<file path="src/rtl/blink_if.sv">
`default_nettype none
// ============================================================================
//  Module   : blink_if
//  Brief    : Request / blinker handshake bundle for blink_sequencer.
//  Revision : 1.0  initial release
// ============================================================================
interface blink_if;
   logic req_error;
   logic req_success;
   logic done_blinking;
   logic start_blinking;
   logic blinkType;
   logic busy;
   logic dropped;
   logic timeout;

   // master: lock controller plus blinker side; slave: the sequencer itself
   modport master (
      output req_error, req_success, done_blinking,
      input  start_blinking, blinkType, busy, dropped, timeout
   );
   modport slave (
      input  req_error, req_success, done_blinking,
      output start_blinking, blinkType, busy, dropped, timeout
   );
endinterface
`default_nettype wire

</file>
<file path="src/rtl/blink_sequencer.sv">
`default_nettype none
// ============================================================================
//  Module   : blink_sequencer
//  Brief    : Arbitrates error/success blink requests into a one-deep slot and
//             sequences the blinker with an enforced LED-off gap.
//             Optional watchdog on the RUN phase: BLINK_WATCHDOG_EN.
//  Revision : 1.0  initial release
// ============================================================================
module blink_sequencer #(
   parameter logic [23:0] GAP_CYCLES  = 24'd1200000,
   parameter logic [7:0]  ACK_CYCLES  = 8'd16,
   parameter logic [31:0] WDOG_CYCLES = 32'd48000000
) (
   input  wire logic hwclk,
   input  wire logic reset,
   blink_if.slave    bif
);

   localparam logic [2:0] c_IDLE     = 3'd0;
   localparam logic [2:0] c_START    = 3'd1;
   localparam logic [2:0] c_WAIT_ACK = 3'd2;
   localparam logic [2:0] c_RUN      = 3'd3;
   localparam logic [2:0] c_GAP      = 3'd4;

   localparam logic [23:0] c_GAP_LAST = (GAP_CYCLES == 24'd0) ? 24'd0 : GAP_CYCLES - 24'd1;
   localparam logic [7:0]  c_ACK_LAST = (ACK_CYCLES == 8'd0)  ? 8'd0  : ACK_CYCLES - 8'd1;

   logic [2:0]  r_state;
   logic        r_slot_vld;
   logic        r_slot_type;
   logic        r_start;
   logic        r_type;
   logic [7:0]  r_ack;
   logic [23:0] r_gap;

   logic w_launch;
   logic w_eff_vld;
   logic w_next_vld;
   logic w_next_type;
   logic w_drop;
   logic w_timeout;

   // A launch frees the slot in the same cycle, so capture sees it empty.
   assign w_launch  = (r_state == c_IDLE) && r_slot_vld && bif.done_blinking;
   assign w_eff_vld = r_slot_vld && !w_launch;

   always_comb begin
      w_next_vld  = w_eff_vld;
      w_next_type = r_slot_type;
      w_drop      = 1'b0;
      if (bif.req_error) begin
         w_next_vld  = 1'b1;
         w_next_type = 1'b0;
         w_drop      = bif.req_success || w_eff_vld;
      end else if (bif.req_success) begin
         if (w_eff_vld) begin
            w_drop = 1'b1;
         end else begin
            w_next_vld  = 1'b1;
            w_next_type = 1'b1;
         end
      end
   end

`ifdef BLINK_WATCHDOG_EN
   localparam logic [31:0] c_WDOG_LAST = (WDOG_CYCLES == 32'd0) ? 32'd0 : WDOG_CYCLES - 32'd1;
   logic [31:0] r_wdog;

   assign w_timeout = (r_state == c_RUN) && !bif.done_blinking && (r_wdog >= c_WDOG_LAST);

   // Cleared while waiting for the ack so RUN always starts counting from zero.
   always_ff @(posedge hwclk) begin
      if (reset) begin
         r_wdog <= 32'd0;
      end else if (r_state == c_WAIT_ACK) begin
         r_wdog <= 32'd0;
      end else if ((r_state == c_RUN) && (r_wdog != 32'hFFFF_FFFF)) begin
         r_wdog <= r_wdog + 32'd1;
      end
   end
`else
   logic w_unused_wdog;
   assign w_unused_wdog = ^WDOG_CYCLES;
   assign w_timeout     = 1'b0;
`endif

   always_ff @(posedge hwclk) begin
      if (reset) begin
         r_state     <= c_IDLE;
         r_slot_vld  <= 1'b0;
         r_slot_type <= 1'b0;
         r_start     <= 1'b0;
         r_type      <= 1'b0;
         r_ack       <= 8'd0;
         r_gap       <= 24'd0;
      end else begin
         r_slot_vld  <= w_next_vld;
         r_slot_type <= w_next_type;
         r_start     <= 1'b0;
         case (r_state)
            c_IDLE: begin
               if (w_launch) begin
                  r_state <= c_START;
                  r_type  <= r_slot_type;
                  r_start <= 1'b1;
               end
            end
            c_START: begin
               r_state <= c_WAIT_ACK;
               r_ack   <= 8'd0;
            end
            c_WAIT_ACK: begin
               if (!bif.done_blinking) begin
                  r_state <= c_RUN;
               end else if (r_ack >= c_ACK_LAST) begin
                  r_state <= c_GAP;
                  r_gap   <= 24'd0;
               end else begin
                  r_ack <= r_ack + 8'd1;
               end
            end
            c_RUN: begin
               if (bif.done_blinking || w_timeout) begin
                  r_state <= c_GAP;
                  r_gap   <= 24'd0;
               end
            end
            c_GAP: begin
               if (r_gap >= c_GAP_LAST) begin
                  r_state <= c_IDLE;
               end else begin
                  r_gap <= r_gap + 24'd1;
               end
            end
            default: r_state <= c_IDLE;
         endcase
      end
   end

   assign bif.start_blinking = r_start;
   assign bif.blinkType      = r_type;
   assign bif.busy           = !((r_state == c_IDLE) && !r_slot_vld);
   assign bif.dropped        = w_drop && !reset;
   assign bif.timeout        = w_timeout && !reset;

endmodule
`default_nettype wire

</file>
<file path="src/flat_wrapper.sv">
// flat-port wrapper written by rule: the top's interface ports become plain ports
module blink_sequencer_flat 
#(
   parameter logic [23:0] GAP_CYCLES  = 24'd1200000,
   parameter logic [7:0]  ACK_CYCLES  = 8'd16,
   parameter logic [31:0] WDOG_CYCLES = 32'd48000000
)
  (hwclk, reset, bif_req_error, bif_req_success, bif_done_blinking, bif_start_blinking, bif_blinkType, bif_busy, bif_dropped, bif_timeout);
  blink_if bif_i ();
  input  wire logic hwclk;
  input  wire logic reset;
  input wire logic [$bits(bif_i.req_error)-1:0] bif_req_error;
  input wire logic [$bits(bif_i.req_success)-1:0] bif_req_success;
  input wire logic [$bits(bif_i.done_blinking)-1:0] bif_done_blinking;
  output wire logic [$bits(bif_i.start_blinking)-1:0] bif_start_blinking;
  output wire logic [$bits(bif_i.blinkType)-1:0] bif_blinkType;
  output wire logic [$bits(bif_i.busy)-1:0] bif_busy;
  output wire logic [$bits(bif_i.dropped)-1:0] bif_dropped;
  output wire logic [$bits(bif_i.timeout)-1:0] bif_timeout;
  assign bif_i.req_error = bif_req_error;
  assign bif_i.req_success = bif_req_success;
  assign bif_i.done_blinking = bif_done_blinking;
  assign bif_start_blinking = bif_i.start_blinking;
  assign bif_blinkType = bif_i.blinkType;
  assign bif_busy = bif_i.busy;
  assign bif_dropped = bif_i.dropped;
  assign bif_timeout = bif_i.timeout;
  blink_sequencer #(.GAP_CYCLES(GAP_CYCLES), .ACK_CYCLES(ACK_CYCLES), .WDOG_CYCLES(WDOG_CYCLES)) u_core (.hwclk(hwclk), .reset(reset), .bif(bif_i));
endmodule
</file>
<file path="config.mk">
export PLATFORM = ihp-sg13g2
export DESIGN_NAME = blink_sequencer_flat
export DESIGN_NICKNAME = d
export VERILOG_FILES = /design/src/rtl/blink_if.sv /design/src/rtl/blink_sequencer.sv /design/src/flat_wrapper.sv
export SDC_FILE = /design/constraint.sdc
export NUM_CORES = 1
export LEC_CHECK = 0
export ABC_CLOCK_PERIOD_IN_PS = 1900
export BUFFER_PORTS_ARGS = -buffer_cell sg13g2_buf_2
export CORE_MARGIN = 20
export CORE_UTILIZATION = 40
export DETAILED_ROUTE_END_ITERATION = 7
export GPL_ROUTABILITY_DRIVEN = 0
export SYNTH_ARGS = -nofsm -noshare
export SYNTH_HDL_FRONTEND = slang
export SYNTH_SLANG_ARGS = --single-unit
</file>
<file path="constraint.sdc">
create_clock -name hwclk -period 1.9 [get_ports hwclk]
set_input_delay 0.285 -clock hwclk [delete_from_list [all_inputs] [get_ports hwclk]]
set_output_delay 0.285 -clock hwclk [all_outputs]
set_load 0.02 [all_outputs]
</file>
== Yosys cells after proc, flatten, opt, wreduce, memory -nomap -nowiden ==
Index checks and enable logic that the tools add are counted.
W data, S select, Z words.

* Mux-type cells: 20
* Add/sub/neg operators: 2
* Bitwise operators: 2
* Order comparisons: 2
* Reductions and logical operators: 20
* Equality and inequality tests: 12

{| class="wikitable"
|+ Operators with widths
! operator !! number
|-
| $mux W24 || 4
|-
| $pmux W24 S3 || 1
|-
| $add A24 B1 Y24 const B || 1
|-
| $ge A24 B21 Y1 const B || 1
|-
| $mux W8 || 2
|-
| $pmux W8 S2 || 1
|-
| $mux W3 || 5
|-
| $pmux W3 S5 || 1
|-
| $add A8 B1 Y8 const B || 1
|-
| $ge A8 B4 Y1 const B || 1
|-
| $ne A2 B2 Y1 const B || 4
|-
| $eq A3 B2 Y1 const B || 2
|-
| $mux W1 || 6
|-
| $ne A2 B1 Y1 const B || 3
|-
| $logic_and A1 B1 Y1 || 5
|-
| $reduce_and A5 Y1 || 1
|-
| $logic_not A1 Y1 || 4
|-
| $reduce_and A2 Y1 || 2
|-
| $reduce_and A4 Y1 || 1
|-
| $reduce_or A2 Y1 || 2
|-
| $eq A3 B1 Y1 const B || 1
|-
| $eq A3 B3 Y1 const B || 1
|-
| $logic_not A3 Y1 || 1
|-
| $ne A3 B2 Y1 const B || 1
|-
| other kinds (5) || 6
|}

* Register bits: 39
* Output and inout port bits: 5

== Depth between registers and ports, before layout ==
Gate-level depths: netlist (run 1).

* Word-level depth: 9
* Mapped depth: 9
* Gate-level depth less buffers: 6

== Worst setup path after synthesis (run 1) ==
Ideal clock, no wire load.

* Path kind: flip-flop to flip-flop
* From: register u_core.r_gap[0]
* To: register u_core.r_gap[13]
* Slack: 521 ps
* Period minus slack after synthesis: 1379 ps
* Required time: 1778 ps
* Stages on the path, launching flop included: 9
* Arrival time: 1257 ps
* Cell sequence: dfrbpq_1 -> nand4_1 -> or2_1 -> a221oi_1 -> a22oi_1 -> buf_4 -> buf_8 -> nand3_1 -> mux2_1

* Longest elaborated chain between the ends: 3

{| class="wikitable"
|+ RTL lines
! what !! line !! text
|-
| start, declared || blink_sequencer.sv:34 || <nowiki>logic [23:0] r_gap;</nowiki>
|-
| start signal, assigned || blink_sequencer.sv:132 || <nowiki>r_gap <= r_gap + 24'd1;</nowiki>
|-
| $add A24 B1 Y24 or $ge A24 B21 Y1 (tied branches) || blink_sequencer.sv:132, blink_sequencer.sv:129 ||
|-
| $mux W24 or $ne A2 B2 Y1 (tied branches) || - ||
|-
| $pmux W24 S3 or $reduce_and A5 Y1 (tied branches) || - ||
|}

Several ways; a longest one is shown, not always the timed one. The select of a mux whose other input is x is not followed.
A chain may end at the register's enable or synchronous reset.

== Worst setup path in the final report (run 1) ==
* From: register u_core.r_state[0]
* To: register u_core.r_gap[4]

* Longest elaborated chain between the ends: 3

{| class="wikitable"
|+ RTL lines
! what !! line !! text
|-
| start, declared || blink_sequencer.sv:28 || <nowiki>logic [2:0] r_state;</nowiki>
|-
| start signal, assigned || blink_sequencer.sv:89 || <nowiki>r_state <= c_IDLE;</nowiki>
|-
| start signal, assigned || blink_sequencer.sv:103 || <nowiki>r_state <= c_START;</nowiki>
|-
| start signal, assigned || blink_sequencer.sv:109 || <nowiki>r_state <= c_WAIT_ACK;</nowiki>
|-
| $eq A3 B3 Y1 or $eq A3 B2 Y1 (tied branches) || blink_sequencer.sv:100 || <nowiki>case (r_state)</nowiki>
|-
| $ne A2 B2 Y1 (no line) (tied with other cells) || - ||
|-
| $reduce_and A5 Y1 (no line) || - ||
|}

Several ways; a longest one is shown, not always the timed one.

==> impl_metrics.csv, run 1 <==
group,metric,value,unit
logic_synthesis,synth_cells,239,
clocking,cts_tree,"done",
final_layout,layout-drive-gt1-share,7.43,%
logic_synthesis,synth_area_leaders,"dfrbpq_1 (49%), and2_1 (5.9%), mux2_1 (5.2%), a21oi_1 (4.2%), nor2_1 (3.9%)",
timing,worst_slew_pin_slew,315,ps
detailed_routing,metal3WireLength,2590,microns
clocking,clock_path_buffers,2,
final_layout,diodes,0,
setup_path,cp_slowest_cell,"a22oi_1",
global_routing,grt_max_degree,9,
timing,fin_worst_skew,5.77,ps
timing,drv_fanout,0,
detailed_routing,wl,5680,microns
timing,tns,0,ps
timing,layout_setup_ws,201,ps
final_layout,fin_nets,302,
floorplan,initial_core_util,41.7,%
detailed_routing,ant_nets,0,
placement,place_hpwl,4430,microns
global_routing,grtUsageTotal,4.44,%
clocking,path_clk_slew,40,ps
detailed_routing,vias,1679,
detailed_routing,viasPerCell,5.67,
final_layout,nFillCells,574,
final_layout,multiInputGateArea,1780,sq um
setup_path,end_kind,"flop",
setup_path,cp.buffers_inverters,1,
timing,setup-violations-final,0,
timing,rsz0062_at_grt,"no",
logic_synthesis,synth_top_flop_cell,"dfrbpq_1",
logic_synthesis,synth.avg_cell_area,16.2,sq um
global_routing,antenna_found_initial,0,
detailed_routing,drcViolationCount,0,
timing,fmax,588,MHz
clocking,cts_setup_buffers,0,
placement,place_ws,214,ps
clocking,ctsHtreeMaxLevel,3,
logic_synthesis,synth_seq_area_share,49.5,%
detailed_routing,drtPass1Iterations,4,
floorplan,rows,25,
hold_path,hp-class,"in -> reg",
power,p_per_area,358,nW/um^2
floorplan,die_h,138,microns
setup_path,cp_cell_sequence,"nor2_2 -> and2_1 -> nand3_1 -> a22oi_1 -> buf_1 -> nand4_1 -> mux2_1",
run,max_cap_viol_count,0,
setup_path,critPathTopFamily,"simple AND/OR/NAND/NOR gates",
status,status,"finished clean",
placement,portBuffers,8,
logic_synthesis,synth_top_cell_by_area,"dfrbpq_1",
final_layout,design_area,4330,sq um
setup_path,crit_path_max_incr_delay,260,ps
logic_synthesis,synth_seq_cells,39,
logic_synthesis,yosysUniqueCellTypes,35,
detailed_routing,first_iter_violations,59,
detailed_routing,wl_metal4,52,microns
setup_path,required,2020,ps
clocking,postCtsResizedCells,0,
global_routing,grt_pass1_vias,1758,
logic_synthesis,yosys.area.top_type_share,49.5,%
detailed_routing,wl_metal2,3040,microns
placement,place_area,4190,sq um
clocking,clockRootBuffer,"buf_4",
floorplan,io_pins,10,
logic_synthesis,syn_area,3860,sq um
final_layout,seq_area,1910,sq um
logic_synthesis,synth_most_common_cell,"dfrbpq_1",
setup_path,crit_path_max_fanout,8,
timing,slew_headroom,87.4,%
setup_path,worstPathArrival,1820,ps
setup_path,crit_type,"reg -> reg",
power,cellLeakagePower,0.318,uW
timing,finalCritPeriodShare,89.4,%
clocking,clk_latency,230,ps
final_layout,syn_to_final_growth,12.0,%
global_routing,overflow,0,
logic_synthesis,synth_warnings,1,
detailed_routing,wire_per_inst,19.2,microns
floorplan,die_w,138,microns
global_routing,grt_pass1_wl,9770,microns
clocking,cts_buffers,9,
timing,fin_crit,1700,ps
power,vdd_drop_max,4760,uV
floorplan,fp.coreArea,9250,sq um
setup_path,start_kind,"flop",
clocking,cts.sinks,39,
clocking,hold_buffers,0,
timing,hold_slack,200,ps
floorplan,n_tap_cell,0,
logic_synthesis,synth_common_cells,"dfrbpq_1 (39), and2_1 (25), nor2_1 (21)",
timing,finalMaxSlewViolations,0,
timing,hold_viol,0,
floorplan,die-area,19100,sq um
-- kinds of logic after synthesis --
kind of cell	Yosys count	synth area share, %
AND/OR/NAND/NOR	124	29.7
buffers and inverters	21	4.14
flip-flops	39	49.5
XOR/XNOR	2	0.752
multiplexers	11	5.17
other	2	0.376
AO/OA/AOI/OAI	40	10.3
-- stage by stage --
step                total power (uW)  util (%)  std cells
finish                          1550      46.7        296
floorplan                       1190         -        277
global route                    1600      46.7        296
detailed placement              1210      45.3        286
CTS                             1570      46.7        296
global placement                1210      45.3        286
-- power by group --
part	switching [uW]	internal, uW	total, uW
sequential	5.39	1120	1120
clock	178	175	353
combinational	49.1	23.7	72.8
-- sequential cells by signal, summed over array words and instances, names as in the netlist --
signal	count
u_core.r_ack	8
u_core.r_state	3
u_core.r_gap	24
u_core.r_slot_type	1
u_core.bif.start_blinking	1
u_core.r_slot_vld	1
u_core.bif.blinkType	1
-- layer usage --
layer   up-vias  GRT usage, %  share of wire (%)
Metal1      928             -                  -
Metal2      741          11.0                 54
Metal3       10          7.24                 46
Metal4        0             0               0.92
Metal5        -             0                  0
-- worst paths after layout --
path,to,slack [ps],cells after the start,from
worst max-delay path,u_core.r_gap[4],200,7,u_core.r_state[0]
worst min-delay path,u_core.r_slot_type,200,2,bif_req_error
worst max register to register,u_core.r_gap[4],200,7,u_core.r_state[0]
worst min register to register,u_core.r_gap[22],270,1,u_core.r_gap[22]
-- final cells by class --
class	instances	share of cell area, %
tie cells	40	6.71
clock buffers	9	3.02
inverters	11	1.38
flip-flops and latches	39	44.2
clock inverters	1	0.126
repair buffers	19	3.52
multi-input cells	177	41.1
-- layout by cell type (no fill, tap or decap), drive strengths merged, types with 3 or more instances in the layout --
master	n
a21o	4
a21oi	18
a221oi	3
a22oi	3
and2	25
and3	4
buf	28
dfrbpq	39
inv	12
mux2	11
nand2	16
nand2b	8
nand3	12
nand3b	3
nand4	7
nor2	22
nor2b	8
nor3	10
nor4	3
o21ai	12
tiehi	39
-- worst register-to-register path, stage delays in order (launching register included) --
cell,delay (ps)
dfrbpq_1,250
nor2_2,130
and2_1,210
nand3_1,230
a22oi_1,260
buf_1,210
nand4_1,160
mux2_1,150
No activity file was read; power rests on OpenSTA's default activity.
==> inputs of run 2 (changes only) <==
--- a/config.mk
+++ b/config.mk
@@ -8,7 +8,7 @@
 export ABC_CLOCK_PERIOD_IN_PS = 1900
 export BUFFER_PORTS_ARGS = -buffer_cell sg13g2_buf_2
 export CORE_MARGIN = 20
-export CORE_UTILIZATION = 40
+export CORE_UTILIZATION = 30
 export DETAILED_ROUTE_END_ITERATION = 7
 export GPL_ROUTABILITY_DRIVEN = 0
 export SYNTH_ARGS = -nofsm -noshare
==> run 2 against run 1 <==
Compared with the run above: final cell count is 0.34% higher; flip-flop and latch count did not move; combinational power increased by 2%; critical endpoint is now u_core.r_gap[19].
==> impl_metrics.csv, run 2 (synthesized netlist as in run 1, its figures left out) <==
group,metric,value,unit
status,status,"finished clean",
timing,worst_slew_pin_slew,313,ps
floorplan,die_w,153,microns
power,switchingPower,241,uW
setup_path,r2r_slack,220,ps
global_routing,grt_max_degree,9,
hold_path,whs_path_depth,2,
timing,hold_viol,0,
global_routing,overflow,0,
timing,fmax,595,MHz
timing,layout_setup_ws,218,ps
clocking,cts_buffers,9,
clocking,path_clk_slew,40,ps
power,p_sw_share,15.5,%
final_layout,layout_common_cells,"dfrbpq_1 (39), tiehi (39), and2_1 (25), nor2_1 (21), a21oi_1 (18)",
clocking,ctsHtreeMaxLevel,3,
timing,finalMaxSlewViolations,0,
clocking,clockRootBuffer,"buf_4",
timing,fin_crit,1680,ps
power,cellLeakagePower,0.513,uW
power,power_frac_comb,4.8,%
global_routing,grt_pass1_vias,1650,
timing,fin_worst_skew,5.94,ps
global_routing,grtUsageTotal,3.72,%
power,power_frac_clock,23.2,%
final_layout,largest_register_ff_count,24,
final_layout,final_util,34.9,%
timing,tns,0,ps
setup_path,required,2020,ps
detailed_routing,drtPass1Iterations,4,
power,p_per_area,360,nW/um^2
setup_path,crit_type,"reg -> reg",
floorplan,die-area,23500,sq um
final_layout,design_area,4330,sq um
placement,dp_cells,287,
floorplan,fp.coreArea,12400,sq um
clocking,hold_buffers,0,
setup_path,crit_path_max_fanout,8,
clocking,cts_tree,"done",
detailed_routing,drcViolationCount,0,
floorplan,io_pins,10,
final_layout,nFillCells,821,
final_layout,regMostFlops,"u_core.r_gap",
clocking,cts.sinks,39,
setup_path,end_kind,"flop",
clocking,cts_setup_buffers,0,
timing,slew_headroom,87.5,%
placement,place_area,4200,sq um
global_routing,grt_pass1_wl,9760,microns
final_layout,reg_top3,"u_core.r_gap (24), u_core.r_ack (8), u_core.r_state (3)",
final_layout,diodes,0,
clocking,clock_path_buffers,2,
final_layout,fin_nets,303,
floorplan,initial_core_util,31.1,%
power,intPower,1320,uW
power,vdd_drop_max,3170,uV
final_layout,syn_to_final_growth,12.2,%
setup_path,r2r_cells,7,
clocking,clk_latency,230,ps
timing,finalCritPeriodShare,88.5,%
setup_path,worstPathArrival,1800,ps
floorplan,die_h,153,microns
detailed_routing,wl,6010,microns
global_routing,antenna_found_initial,0,
detailed_routing,vias,1685,
final_layout,final_cells,297,
power,seqPwrFrac,72.0,%
timing,rsz0062_at_grt,"no",
detailed_routing,viasPerCell,5.67,
clocking,postCtsResizedCells,0,
run,max_cap_viol_count,0,
hold_path,hp-class,"in -> reg",
floorplan,n_tap_cell,0,
placement,place_ws,250,ps
floorplan,rows,29,
placement,place_hpwl,4480,microns
detailed_routing,ant_nets,0,
timing,drv_fanout,0,
final_layout,layout-drive-gt1-share,7.41,%
setup_path,start_kind,"flop",
detailed_routing,first_iter_violations,104,
placement,portBuffers,8,
timing,setup-violations-final,0,
detailed_routing,wire_per_inst,20.2,microns
-- run 2: worst max-delay path, cell delays in order, from the launching register on --
cell and delay (ps):
dfrbpq_1 240, nor2_2 110, and2_1 200, nand3_1 210, a22oi_1 300, buf_1 200, nand3_1 150, mux2_1 160
-- run 2: through the flow --
stage / hold slack [ps] / total power (uW)
4_1_cts: 184 / 1570
3_5_place_dp: 265 / 1210
3_3_place_gp: 264 / 1210
2_1_floorplan: 254 / 1190
6_report: 196 / 1560
5_1_grt: 177 / 1610
-- run 2: worst paths after layout --
check                    start                  to
max          u_core.r_state[0]    u_core.r_gap[19]
max reg2reg  u_core.r_state[0]    u_core.r_gap[19]
min              bif_req_error  u_core.r_slot_type
min reg2reg   u_core.r_gap[23]    u_core.r_gap[23]
-- run 2: area by class of cell --
class,count,area (sq um),share of cell area (%)
inverters,11,59.9,1.38
repair buffers,20,160,3.69
multi-input cells,177,1780,41.0
flip-flops and latches,39,1910,44.1
tie cells,40,290,6.70
clock buffers,9,131,3.02
clock inverters,1,5.44,0.126
-- run 2: layer usage --
metal	track usage (%)	routed length [microns]	up-vias
Metal2	9.90	3370	731
Metal5	0	0	-
Metal4	0	104	0
Metal3	5.51	2540	21
Metal1	-	-	933
-- run 2: power by group through the flow --
stage | clock (uW) | combinational, uW | sequential (uW)
2_1_floorplan | 0 | 53.6 | 1140
3_3_place_gp | 0 | 72.0 | 1140
3_5_place_dp | 0 | 73.0 | 1140
4_1_cts | 378 | 73.3 | 1120
5_1_grt | 408 | 84.7 | 1120
6_report | 361 | 74.0 | 1120
==> inputs of run 3 (changes only) <==
--- a/config.mk
+++ b/config.mk
@@ -11,6 +11,7 @@
 export CORE_UTILIZATION = 30
 export DETAILED_ROUTE_END_ITERATION = 7
 export GPL_ROUTABILITY_DRIVEN = 0
+export RECOVER_POWER = 50
 export SYNTH_ARGS = -nofsm -noshare
 export SYNTH_HDL_FRONTEND = slang
 export SYNTH_SLANG_ARGS = --single-unit
==> run 3 against run 2 <==
Compared with the run above: register-to-register slack is essentially flat; fmax about the same; total power about the same; global-route usage stayed put; setup slack hardly changed; routed wire length barely moved; die area is the same; design area down 0.13%; critical endpoint unchanged; highest routed layer unchanged; sequential power barely moved; flip-flop and latch count stayed put; critical path depth stayed put; first-iteration DRC count decreased by 1.9%.
==> impl_metrics.csv, run 3 (synthesized netlist as in run 1, its figures left out) <==
group,metric,value,unit
status,status,"finished clean",
detailed_routing,drcViolationCount,0,
power,vdd_drop_max,3170,uV
power,p_per_area,360,nW/um^2
timing,hold_viol,0,
clocking,cts_tree,"done",
power,power_frac_comb,4.7,%
timing,fin_worst_skew,5.94,ps
timing,rsz0062_at_grt,"no",
placement,place_hpwl,4480,microns
setup_path,start_kind,"flop",
placement,place_ws,250,ps
power,intPower,1320,uW
floorplan,die-area,23500,sq um
detailed_routing,wl,6010,microns
detailed_routing,first_iter_violations,102,
clocking,ctsHtreeMaxLevel,3,
final_layout,regMostFlops,"u_core.r_gap",
floorplan,fp.coreArea,12400,sq um
timing,layout_setup_ws,218,ps
power,seqPwrFrac,72.1,%
global_routing,grt_max_degree,9,
power,cellLeakagePower,0.513,uW
clocking,path_clk_slew,40,ps
detailed_routing,wire_per_inst,20.2,microns
final_layout,layout_common_cells,"dfrbpq_1 (39), tiehi (39), and2_1 (25), nor2_1 (21), a21oi_1 (18)",
global_routing,grt_pass1_vias,1650,
detailed_routing,ant_nets,0,
timing,fin_crit,1680,ps
clocking,postCtsResizedCells,0,
floorplan,io_pins,10,
power,p_sw_share,15.5,%
timing,setup-violations-final,0,
final_layout,design_area,4330,sq um
clocking,clockRootBuffer,"buf_4",
setup_path,crit_path_max_incr_delay,300,ps
timing,slew_headroom,87.5,%
setup_path,crit_path_max_fanout,8,
global_routing,overflow,0,
timing,drv_fanout,0,
setup_path,end_kind,"flop",
global_routing,grtUsageTotal,3.72,%
clocking,cts_setup_buffers,0,
final_layout,layout-drive-gt1-share,6.40,%
timing,fmax,595,MHz
global_routing,antenna_found_initial,0,
detailed_routing,wl_metal4,104,microns
clocking,cts.sinks,39,
final_layout,syn_to_final_growth,12.1,%
final_layout,nFillCells,820,
floorplan,die_h,153,microns
floorplan,die_w,153,microns
timing,worst_slew_pin_slew,313,ps
placement,portBuffers,8,
clocking,clk_latency,230,ps
placement,place_area,4200,sq um
detailed_routing,viasPerCell,5.67,
setup_path,cp.buffers_inverters,1,
timing,finalCritPeriodShare,88.5,%
global_routing,grt_pass1_wl,9760,microns
setup_path,critPathTopFamily,"simple AND/OR/NAND/NOR gates",
setup_path,crit_type,"reg -> reg",
final_layout,diodes,0,
setup_path,crit_top_cell,"nand3_1",
final_layout,largest_register_ff_count,24,
setup_path,required,2020,ps
detailed_routing,drtPass1Iterations,4,
clocking,hold_buffers,0,
detailed_routing,wl_metal2,3370,microns
power,switchingPower,241,uW
final_layout,reg_top3,"u_core.r_gap (24), u_core.r_ack (8), u_core.r_state (3)",
setup_path,cp_slowest_cell,"a22oi_1",
clocking,clock_path_buffers,2,
setup_path,cp_cell_sequence,"nor2_2 -> and2_1 -> nand3_1 -> a22oi_1 -> buf_1 -> nand3_1 -> mux2_1",
timing,finalMaxSlewViolations,0,
run,max_cap_viol_count,0,
final_layout,fin_nets,303,
setup_path,worstPathArrival,1800,ps
hold_path,hp-class,"in -> reg",
detailed_routing,vias,1683,
floorplan,rows,29,
floorplan,initial_core_util,31.1,%
floorplan,n_tap_cell,0,
detailed_routing,metal3WireLength,2540,microns
clocking,cts_buffers,9,
timing,tns,0,ps
power,power_frac_clock,23.2,%
run 3: power groups by stage:
stage / Sequential, uW / Combinational (uW) / Clock, uW
after floorplan: 1140 / 53.6 / 0
final: 1120 / 73.0 / 361
after CTS: 1120 / 73.3 / 378
after global placement: 1140 / 72.0 / 0
after detailed placement: 1140 / 73.0 / 0
after global routing: 1120 / 83.9 / 408
run 3: metrics by stage:
| stage | util (%) | power [uW] | std cells | hold WS, ps |
|---|---|---|---|---|
| 2_1_floorplan | - | 1190 | 277 | 254 |
| 3_3_place_gp | 33.8 | 1210 | 287 | 264 |
| 3_5_place_dp | 33.8 | 1210 | 287 | 265 |
| 4_1_cts | 34.9 | 1570 | 297 | 184 |
| 5_1_grt | 34.8 | 1610 | 297 | 177 |
| 6_report | 34.8 | 1560 | 297 | 196 |
run 3: worst register-to-register path, stage delays in order (launching register included):
cell      delay, ps
dfrbpq_1        240
nor2_2          110
and2_1          200
nand3_1         210
a22oi_1         300
buf_1           200
nand3_1         150
mux2_1          160
run 3: worst paths after layout:
| kind | from | depth (start not counted) | end | slack, ps |
|---|---|---|---|---|
| max reg2reg | u_core.r_state[0] | 7 | u_core.r_gap[19] | 220 |
| min reg2reg | u_core.r_gap[23] | 1 | u_core.r_gap[23] | 270 |
| min | bif_req_error | 2 | u_core.r_slot_type | 200 |
| max | u_core.r_state[0] | 7 | u_core.r_gap[19] | 220 |
run 3: cell type report:
cell class	instances	area, sq um	share of cell area, %
Inverter	11	59.9	1.38
Clock buffer	9	131	3.02
Clock inverter	1	5.44	0.126
Tie cell	40	290	6.71
Timing Repair Buffer	20	154	3.56
Sequential cell	39	1910	44.2
Multi-Input combinational cell	177	1780	41.0
run 3: routing by layer:
metal / track usage (%) / up-vias / part of all wire, %
Metal2: 9.90 / 729 / 56
Metal3: 5.51 / 21 / 42
Metal5: 0 / - / 0
Metal1: - / 933 / -
Metal4: 0 / 0 / 1.7
